File: config.mk
export PLATFORM = ihp-sg13g2
export DESIGN_NAME = mem_bus_responder
export DESIGN_NICKNAME = d
export VERILOG_FILES = /design/src/rtl/mem_bus_responder.sv
export SDC_FILE = /design/constraint.sdc
export NUM_CORES = 1
export LEC_CHECK = 0
export ABC_AREA = 1
export BUFFER_PORTS_ARGS = -buffer_cell sg13g2_buf_2
export CORE_MARGIN = 20
export CORE_UTILIZATION = 54
export CTS_CLUSTER_DIAMETER = 150
export DETAILED_ROUTE_END_ITERATION = 7
export PLACE_DENSITY_LB_ADDON = 0.3
export SYNTH_ARGS = -nofsm -noshare
export SYNTH_HDL_FRONTEND = slang
export SYNTH_SLANG_ARGS = --single-unit
File: constraint.sdc
create_clock -name i_clk -period 1.5 [get_ports i_clk]
set_input_delay 0.075 -clock i_clk [delete_from_list [all_inputs] [get_ports i_clk]]
set_output_delay 0.075 -clock i_clk [all_outputs]
set_load 0.02 [all_outputs]
File: src/rtl/mem_bus_responder.sv
// Slave end of the shared memory request bus: runs one timed access cycle at a
// time on an asynchronous SRAM (setup, strobe, hold, done) and returns a ready
// pulse, plus the read data on reads.
module mem_bus_responder #(
    parameter int unsigned ADDR_W      = 22,
    parameter int unsigned DATA_W      = 32,
    parameter int unsigned WAIT_CYCLES = 2
) (
    input  logic              i_clk,
    input  logic              i_rst,
    input  logic [ADDR_W-1:0] i_addr,
    input  logic [DATA_W-1:0] i_wr,
    input  logic              i_cs,
    input  logic              i_rw,
    output logic [DATA_W-1:0] o_rd,
    output logic              o_ready,
    output logic              o_busy,
    output logic [ADDR_W-1:0] o_sram_addr,
    output logic [DATA_W-1:0] o_sram_dq,
    output logic              o_sram_dq_oe,
    input  logic [DATA_W-1:0] i_sram_dq,
    output logic              o_sram_ce_n,
    output logic              o_sram_oe_n,
    output logic              o_sram_we_n
);

    localparam int unsigned      CNT_W    = 4;
    localparam logic [CNT_W-1:0] CNT_LOAD = CNT_W'(WAIT_CYCLES - 1);

    typedef enum logic [2:0] {
        S_IDLE,
        S_SETUP,
        S_ACCESS,
        S_HOLD,
        S_DONE
    } state_t;

    state_t            r_state;
    state_t            w_state_next;
    logic [CNT_W-1:0]  r_cnt;
    logic [CNT_W-1:0]  w_cnt_next;
    logic              r_rw;
    logic              w_accept;
    logic              w_rw_next;
    logic              w_active_next;
    logic              w_strobe_next;
    logic              w_capture;

    logic [DATA_W-1:0] r_rd;
    logic              r_ready;
    logic              r_busy;
    logic [ADDR_W-1:0] r_sram_addr;
    logic [DATA_W-1:0] r_sram_dq;
    logic              r_sram_dq_oe;
    logic              r_sram_ce_n;
    logic              r_sram_oe_n;
    logic              r_sram_we_n;

    // Next-state, strobe counter and next-cycle pin decode
    always_comb begin
        w_state_next = r_state;
        w_cnt_next   = r_cnt;
        w_accept     = 1'b0;
        case (r_state)
            S_IDLE: begin
                if (i_cs) begin
                    w_accept     = 1'b1;
                    w_state_next = S_SETUP;
                end
            end
            S_SETUP: begin
                w_state_next = S_ACCESS;
                w_cnt_next   = CNT_LOAD;
            end
            S_ACCESS: begin
                if (r_cnt == '0) begin
                    w_state_next = S_HOLD;
                end else begin
                    w_cnt_next = r_cnt - CNT_W'(1);
                end
            end
            S_HOLD:  w_state_next = S_DONE;
            S_DONE:  w_state_next = S_IDLE;
            default: w_state_next = S_IDLE;
        endcase
        // Direction of the access that the next state belongs to
        w_rw_next     = w_accept ? i_rw : r_rw;
        w_active_next = (w_state_next == S_SETUP) || (w_state_next == S_ACCESS) ||
                        (w_state_next == S_HOLD);
        w_strobe_next = (w_state_next == S_ACCESS);
        w_capture     = (r_state == S_ACCESS) && (r_cnt == '0) && r_rw;
    end

    // State and strobe counter registers
    always_ff @(posedge i_clk) begin
        if (i_rst) begin
            r_state <= S_IDLE;
            r_cnt   <= '0;
        end else begin
            r_state <= w_state_next;
            r_cnt   <= w_cnt_next;
        end
    end

    // Request latch and registered SRAM/bus outputs, decoded from the next state
    always_ff @(posedge i_clk) begin
        if (i_rst) begin
            r_rw         <= 1'b0;
            r_rd         <= '0;
            r_ready      <= 1'b0;
            r_busy       <= 1'b0;
            r_sram_addr  <= '0;
            r_sram_dq    <= '0;
            r_sram_dq_oe <= 1'b0;
            r_sram_ce_n  <= 1'b1;
            r_sram_oe_n  <= 1'b1;
            r_sram_we_n  <= 1'b1;
        end else begin
            if (w_accept) begin
                r_rw        <= i_rw;
                r_sram_addr <= i_addr;
                r_sram_dq   <= i_wr;
            end
            if (w_capture) begin
                r_rd <= i_sram_dq;
            end
            r_ready      <= (w_state_next == S_DONE);
            r_busy       <= (w_state_next != S_IDLE);
            r_sram_ce_n  <= !w_active_next;
            r_sram_dq_oe <= w_active_next && !w_rw_next;
            r_sram_oe_n  <= !(w_strobe_next && w_rw_next);
            r_sram_we_n  <= !(w_strobe_next && !w_rw_next);
        end
    end

    assign o_rd         = r_rd;
    assign o_ready      = r_ready;
    assign o_busy       = r_busy;
    assign o_sram_addr  = r_sram_addr;
    assign o_sram_dq    = r_sram_dq;
    assign o_sram_dq_oe = r_sram_dq_oe;
    assign o_sram_ce_n  = r_sram_ce_n;
    assign o_sram_oe_n  = r_sram_oe_n;
    assign o_sram_we_n  = r_sram_we_n;

endmodule

==> metrics, run 1 <==
result of the run=finished, violations left; failing checks=fanout limit; net switching power=1335 uW; worst r2r dst=o_rd[5]$_SDFFE_PP0P_; via count of the first global-routing pass=4,518; per-cell routed wire length=25.20 um; post-synthesis sequential area ratio=60.00%; number of failing setup endpoints in the final timing report=0; Die X=162.3 um; number of sinks on the clock net=99; die area=26,360 um^2; unrepaired setup endpoints after global routing=false; routed vias=4,355; Tightest Pin Transition=0.2586 ns; final core utilization=86.86%; number of buffers created by CTS=17; cell type with the largest total area after synthesis=dfrbpq_1; instance count of the mapped netlist=441; minimum setup slack after placement=0.2261 ns; worst min path class=in2reg; Critical Path Source Type=flip-flop; hold_sp=i_cs; cell family with the largest share of critical-path delay=simple AND/OR/NAND/NOR gates; overflow left after global routing=0; filler cell count=418; largest net degree at the start of global routing=17; core area=14,290 um^2; floorplan row count=31; YS warnings=1; Seq pwr share=61.1%; Max Buffers Root-to-Sink=2; post-cts sizing count=0; period utilization=87.91%; Req. time, crit path=1.71 ns; root buffer cell=buf_4; Relative slew margins=89.69%; routability cong.=0.5765; Hold Path Depth=6; aggregate negative setup slack=0 ns; total count of hold-check failures in the final report=0; fin area=12,410 um^2; combined area of all synthesized cells=8083 um^2; drc violations=0; Critical Path Fanout Max=8; post-synthesis average cell area=18.33 um^2; post-synthesis to final-layout area growth=53.51%; largest stage delay on the critical path=0.22 ns; n_diodes=0; count of pins over their slew limit=0; worst path arrival time=1.52 ns; CP cell instances=inv_2 > nand3b_1 > inv_2 > nand2_2 > nor2_2 > buf_8 > buf_1 > nor2_2 > nor3_2; total power density per cell area=523.1 nW/um^2; multi-input logic area=2546 um^2; Sequential Area=4850 um^2; critical path class=reg2reg; initial core utilization=56.58%; share of Yosys cell area claimed by the top area cell type=60.00%; gr usage total=11.10%; worst-case hold path end point=o_sram_dq_oe$_SDFF_PP0_; total wire length after detailed routing=21,550 um; Tap Cells=0; ports placed on the boundary=182; TritonCTS clock tree=built; H-tree level count=4; Post-synth top cells=99 x dfrbpq_1, 63 x inv_1, 62 x nor2_2; number of vias per cell=5.094; flop-to-flop setup slack=0.18 ns; Final Critical Period=1.319 ns; Most used DFF post-synth=dfrbpq_1; cell internal power dissipation=5156 uW; worst reg-to-reg path cell count=9; iteration-0 DRC count of the detailed router=271; Max Clk Rate=758.4 MHz; number of routed nets with antenna violations=0; most common cell in the synthesized netlist=dfrbpq_1; minimum setup slack in the final design=0.1814 ns; clock slew seen by the registers of the worst setup and hold paths=0.04 ns; placement-stage cell area=10,510 um^2; logic gate share of total power=15.8%; insertion delay to the later sink of the worst-skew pair=0.34 ns; Crit-path slowest cell=dfrbpq_1; CP endpoint kind=flip-flop; leading post-synthesis cells by cell area=dfrbpq_1 60%, nor2_2 8.4%, a21oi_1 6.5%; count of buffers from port buffering=181; HPWL Detailed=14,430 um; layout cell share with drive strength beyond 1=35.44%; critical register-to-register path startpoint=r_state[2]$_SDFF_PP0_; number of stages on the worst setup path=9; global-route wire length before repair=32,610 um; clock power share=23.1%; antenna violations before repair=0; Leak=0.2435 uW; Die Height=162.3 um; CP Buf/Inv Count=4; NumNets Final=934; switching fraction of total power=20.56%; Max-cap violations=0; Seq cells post-synth=99; worst clock skew=0.004400 ns; Detailed Routing Iterations Pass 1=4; maximum vdd ir drop=6289 uV; number of max-fanout violations in the final report=1; number of library cell types mapped by synthesis=23
through the flow:
step	hold WS (ns)	std cells	total power (uW)
6_report	0.2121	855	6491
5_1_grt	0.2173	855	6701
4_1_cts	0.2015	855	6456
3_5_place_dp	0.2420	737	4838
3_3_place_gp	0.2385	737	4801
2_1_floorplan	0.1880	539	4461
what timing repair did:
action	4_1_cts	5_1_grt
hold endpoints to repair	87	0
hold buffers	88	0
setup buffers	0	0
registers in the layout (all words and copies together) (netlist names):
name,count
o_busy,1
o_rd,32
o_sram_addr,22
o_sram_ce_n,1
o_sram_dq,32
o_sram_dq_oe,1
o_sram_oe_n,1
o_sram_we_n,1
r_cnt,4
r_rw,1
r_state,3
how the worst max path moves through the flow:
stage,startpoint,endpoint
2_1_floorplan,r_state[2]$_SDFF_PP0_,o_rd[10]$_SDFFE_PP0P_
3_3_place_gp,r_state[2]$_SDFF_PP0_,o_rd[9]$_SDFFE_PP0P_
3_5_place_dp,r_state[2]$_SDFF_PP0_,o_rd[30]$_SDFFE_PP0P_
4_1_cts,r_state[2]$_SDFF_PP0_,o_rd[30]$_SDFFE_PP0P_
5_1_grt,r_state[2]$_SDFF_PP0_,o_rd[5]$_SDFFE_PP0P_
6_report,r_state[2]$_SDFF_PP0_,o_rd[5]$_SDFFE_PP0P_
tightest hold or removal path, delay by kind of cell:
family / cells / cell delay, ns
buf+inv: 1 / 0.07
simple gates: 4 / 0.31
compound gates: 1 / 0.05
layout by cell type (no fill, tap or decap), types with 2 or more instances in the layout:
cell type and instances:
buf_4 4, nand3_1 3, nor3_1 5, nor2_2 62
tiehi 99, buf_2 183, buf_8 18, nor3_2 30
nor2b_1 4, nand2_1 12, inv_2 2, a21oi_1 58
buf_1 38, nand2_2 2, inv_1 76, o21ai_1 55
nor2_1 11, dfrbpq_1 99, dlygate4sd3_1 88
logic make-up after synthesis:
| family | Yosys count | share of synthesized area (%) |
|---|---|---|
| buffers and inverters | 94 | 8.418 |
| AOI/OAI and AO/OA | 113 | 12.68 |
| other | 1 | 0.08979 |
| DFF | 99 | 60.00 |
| xor gates and xnor gates | 1 | 0.1796 |
| and+or+nand+nor | 133 | 18.63 |
layer usage:
metal | global-route usage, % | wire (um) | up-vias
Metal1 | - | - | 2209
Metal2 | 30.31 | 11840 | 1980
Metal3 | 15.27 | 8744 | 162
Metal4 | 0.7999 | 963 | 4
Metal5 | 0 | 4 | -
power by group through the flow:
stage	clock network (uW)	registers [uW]	logic (uW)
floorplan	0	4100	358
global placement	0	3990	816
detailed placement	0	3990	844
CTS	1510	3960	986
global route	1610	3980	1110
finish	1500	3960	1030
layout make-up:
class                           instances  area share (%)
Clock buffer                           17           3.158
Tie cell                               99           5.790
Sequential cell                        99           39.08
Timing Repair Buffer                  314           27.91
Inverter                               66           2.968
Multi-Input combinational cell        247           20.51
Clock inverter                         13          0.5703
No activity file was read; power rests on OpenSTA's default activity.
==> run 2, diff against run 1 <==
Clock period 1.5 ns to 1.7 ns, I/O delays scaled along.
==> run 2 against run 1 <==
The flow still finishes with violations (fanout limit). Maximum frequency fell by 1.7%. Sequential power fell by 12%. Clock-buffer cell count did not move. Clock power fell by 13%. Via count barely moved. Global-route usage rose by 0.31 points. Register-to-register slack improved by 0.18 ns. Sequential share of layout area rose by 0.22 points. Largest cell class unchanged. Die area did not move. Critical endpoint is now o_rd[9]$_SDFFE_PP0P_. Core utilization fell by 0.48 points. Critical path type unchanged. Total power fell by 12%.
==> metrics, run 2 (synthesized netlist as in run 1, its figures left out) <==
result of the run=finished, violations left; failing checks=fanout limit; via count of the first global-routing pass=4,433; largest net degree at the start of global routing=17; count of pins over their slew limit=0; insertion delay to the later sink of the worst-skew pair=0.33 ns; global-route wire length before repair=32,880 um; total power density per cell area=462.0 nW/um^2; Tap Cells=0; root buffer cell=buf_4; ports placed on the boundary=182; number of sinks on the clock net=99; flop-to-flop setup slack=0.36 ns; CP endpoint kind=flip-flop; worst r2r dst=o_rd[9]$_SDFFE_PP0P_; Hold Path Depth=4; period utilization=78.92%; overflow left after global routing=0; Leak=0.2405 uW; Max-cap violations=0; Hold Worst Slack=0.05732 ns; Die X=162.3 um; Critical Path Fanout Max=8; TritonCTS clock tree=built; hold_sp=i_rst; worst clock skew=0.004406 ns; Sequential Area=4850 um^2; Die Height=162.3 um; number of vias per cell=5.114; multi-input logic area=2546 um^2; hold buffers post-CTS=87; HPWL Detailed=14,190 um; Critical Path Source Type=flip-flop; clock slew seen by the registers of the worst setup and hold paths=0.04 ns; floorplan row count=31; Req. time, crit path=1.90 ns; number of failing setup endpoints in the final timing report=0; worst min path class=in2reg; post-cts sizing count=0; filler cell count=446; number of buffers created by CTS=17; number of routed nets with antenna violations=0; routability cong.=0.5912; Relative slew margins=89.50%; number of max-fanout violations in the final report=1; unrepaired setup endpoints after global routing=false; aggregate negative setup slack=0 ns; worst-case hold path end point=r_cnt[2]$_SDFFE_PP0P_; maximum vdd ir drop=7134 uV; NumNets Final=931; # Post-CTS Setup Buffers=0; most common cell after layout, fill and taps aside=buf_2; Max Buffers Root-to-Sink=2; worst path arrival time=1.54 ns; n_diodes=0; Tightest Pin Transition=0.2632 ns; total power of the final layout=5701 uW; final core utilization=86.37%; H-tree level count=4; post-synthesis to final-layout area growth=52.66%; total count of hold-check failures in the final report=0; die area=26,360 um^2; Final Critical Period=1.342 ns; critical path class=reg2reg; commonest cells after routing, fill and taps aside=183 x buf_2, 99 x dfrbpq_1, 99 x tiehi; Max Clk Rate=745.4 MHz; antenna violations before repair=0; core area=14,290 um^2; iteration-0 DRC count of the detailed router=311; layout cell share with drive strength beyond 1=35.09%; per-cell routed wire length=25.93 um; routed vias=4,357; critical register-to-register path startpoint=r_state[2]$_SDFF_PP0_; count of buffers from port buffering=181; drc violations=0; initial core utilization=56.58%; worst reg-to-reg path cell count=9; gr usage total=11.41%; total wire length after detailed routing=22,090 um; Detailed Routing Iterations Pass 1=5
-- run 2: cell types whose count changed in the layout (fill, tap and decap cells not counted), sizes merged --
cell / before / now
buf: 243 / 241
dlygate4sd3: 88 / 87
-- run 2: cell type report --
class | count | area share [%]
Timing Repair Buffer | 311 | 27.51
Clock buffer | 17 | 3.176
Inverter | 66 | 2.985
Clock inverter | 13 | 0.5734
Multi-Input combinational cell | 247 | 20.63
Sequential cell | 99 | 39.30
Tie cell | 99 | 5.823
-- run 2: per-layer routing --
metal / wire, um / global-route usage (%) / share of wire (%) / vias to the layer above
Metal1: - / - / - / 2205
Metal3: 8698 / 15.60 / 39 / 179
Metal2: 12350 / 31.56 / 56 / 1973
Metal5: 0 / 0 / 0 / -
Metal4: 1049 / 0.5390 / 4.7 / 0
-- run 2: worst max path at each step --
stage                                from                    end  cells after the start
finish              r_state[2]$_SDFF_PP0_   o_rd[9]$_SDFFE_PP0P_                      9
global route        r_state[2]$_SDFF_PP0_   o_rd[9]$_SDFFE_PP0P_                      9
CTS                 r_state[2]$_SDFF_PP0_   o_rd[6]$_SDFFE_PP0P_                      9
detailed placement  r_state[2]$_SDFF_PP0_  o_rd[11]$_SDFFE_PP0P_                      9
global placement    r_state[2]$_SDFF_PP0_  o_rd[12]$_SDFFE_PP0P_                      9
floorplan           r_state[2]$_SDFF_PP0_  o_rd[10]$_SDFFE_PP0P_                      9
-- run 2: per-stage QoR --
step                      instances  instance area (um^2)  worst slack [ns]
after detailed placement        735                 10460            0.4060
after floorplan                 539                  8794            0.6235
after global placement          735                 10460            0.4906
final                           852                 12340            0.3584
after global routing            852                 12340            0.2762
after CTS                       852                 12340            0.3827
-- run 2: worst max-delay path, cell delays in order (launching register included) --
cell and delay, ns:
dfrbpq_1 0.21, inv_2 0.03, nand3b_1 0.15, inv_2 0.09
nand2_2 0.08, nor2_2 0.11, buf_8 0.12, buf_1 0.22
nor2_2 0.10, nor3_2 0.10
-- run 2: where the power goes --
group	switching [uW]	internal, uW
clock	573	733
combinational	508	386
sequential	81.4	3420
total	1160	4540
==> run 3, diff against run 2 <==
Settings changed: CORE_UTILIZATION 54 to 50.
Clock period 1.7 ns to 1.3 ns, I/O delays scaled along.
==> run 3 against run 2 <==
The run still ends with fanout limit unresolved. Critical endpoint is now o_sram_addr[13]$_SDFFE_PP0P_. Total power is 31% higher. Clock power rose by 32%. Die area grew 6.0%.
==> metrics, run 3 (synthesized netlist as in run 1, its figures left out) <==
result of the run=finished, violations left; failing checks=fanout limit; final core utilization=81.26%; Max-cap violations=0; most common cell after layout, fill and taps aside=buf_2; Leak=0.2870 uW; total count of hold-check failures in the final report=0; Critical Path Source Type=flip-flop; commonest cells after routing, fill and taps aside=191 x buf_2, 99 x dfrbpq_1, 99 x tiehi; count of buffers from port buffering=181; number of max-fanout violations in the final report=1; worst clock skew=0.004306 ns; Tightest Pin Transition=0.2490 ns; total power density per cell area=601.1 nW/um^2; Max Buffers Root-to-Sink=2; Die X=167.1 um; ports placed on the boundary=182; NumNets Final=941; HPWL Detailed=15,100 um; critical path class=reg2reg; number of sinks on the clock net=99; Critical Path Fanout Max=8; H-tree level count=4; die area=27,940 um^2; post-synthesis to final-layout area growth=54.10%; initial core utilization=52.73%; unrepaired setup endpoints after global routing=false; overflow left after global routing=0; worst reg-to-reg path cell count=8; number of routed nets with antenna violations=0; total wire length after detailed routing=21,330 um; worst path arrival time=1.39 ns; number of vias per cell=4.907; maximum vdd ir drop=13,170 uV; antenna violations before repair=0; aggregate negative setup slack=0 ns; CP endpoint kind=flip-flop; Die Height=167.1 um; count of pins over their slew limit=0; floorplan row count=32; via count of the first global-routing pass=4,405; n_diodes=0; number of buffers created by CTS=17; period utilization=91.30%; insertion delay to the later sink of the worst-skew pair=0.33 ns; routed vias=4,230; Req. time, crit path=1.51 ns; per-cell routed wire length=24.75 um; largest net degree at the start of global routing=17; gr usage total=10.24%; Final Critical Period=1.187 ns; core area=15,330 um^2; Hold Path Depth=5; iteration-0 DRC count of the detailed router=279; clock slew seen by the registers of the worst setup and hold paths=0.04 ns; layout cell share with drive strength beyond 1=35.85%; worst min path class=in2reg; TritonCTS clock tree=built; global-route wire length before repair=32,390 um; Max Clk Rate=842.5 MHz; routability cong.=0.5898; Relative slew margins=90.07%; drc violations=0; Tap Cells=0; Detailed Routing Iterations Pass 1=4; root buffer cell=buf_4; number of failing setup endpoints in the final timing report=0
-- run 3: cell count changes in the layout (fill, tap and decap cells not counted), sizes merged --
cell         previous run  this run
dlygate4sd3            87        88
buf                   241       250
-- run 3: repair_timing --
item                                   in CTS  in global routing
hold buffers                               88                  0
gates resized for setup                     0                  3
endpoints found under the hold margin      90                  0
setup buffers                               0                  1
setup endpoints to repair                   0                 19
-- run 3: per-layer routing --
layer	GRT usage, %	up-vias	wire (um)	part of all wire (%)
Metal1	-	2224	-	-
Metal2	28.21	1897	12220	57
Metal3	14.17	109	8440	40
Metal4	0.2877	0	672	3.2
Metal5	0	-	0	0
-- run 3: worst paths after layout --
check / from / slack, ns / to
max: r_state[2]$_SDFF_PP0_ / 0.11 / o_sram_addr[13]$_SDFFE_PP0P_
min: i_cs / 0.18 / o_sram_dq[9]$_SDFFE_PP0P_
max reg2reg: r_state[2]$_SDFF_PP0_ / 0.11 / o_sram_addr[13]$_SDFFE_PP0P_
min reg2reg: o_sram_dq[22]$_SDFFE_PP0P_ / 0.29 / o_sram_dq[22]$_SDFFE_PP0P_
-- run 3: power breakdown --
part,switching (uW),internal (uW)
Clock,768,959
Combinational,663,523
Sequential,103,4470
Total,1530,5950
-- run 3: per-stage QoR --
stage | area, um^2 | worst slack (ns) | hold slack, ns | power (uW) | instances
2_1_floorplan | 8794 | 0.2235 | 0.1780 | 5147 | 539
3_3_place_gp | 10530 | 0.1184 | 0.2473 | 5555 | 743
3_5_place_dp | 10530 | 0.05540 | 0.2506 | 5595 | 743
4_1_cts | 12430 | 0.04409 | 0.2105 | 7472 | 861
5_1_grt | 12460 | 0.02125 | 0.1827 | 7734 | 862
6_report | 12460 | 0.1130 | 0.1759 | 7487 | 862
-- run 3: final cells by class --
cell class                      count  area [um^2]
Tie cell                           99        718.5
Inverter                           66        368.3
Clock inverter                     13        70.76
Clock buffer                       17        391.9
Sequential cell                    99         4850
Timing Repair Buffer              321         3507
Fill cell                         579         2872
Multi-Input combinational cell    247         2549
-- run 3: worst max-delay path, cell delays in order (launching register included) --
cell and delay, ns:
dfrbpq_1 0.19, buf_1 0.11, nor2b_1 0.12, nand2_2 0.10, buf_8 0.11, buf_1 0.12
buf_2 0.14, o21ai_1 0.11, a21oi_1 0.06
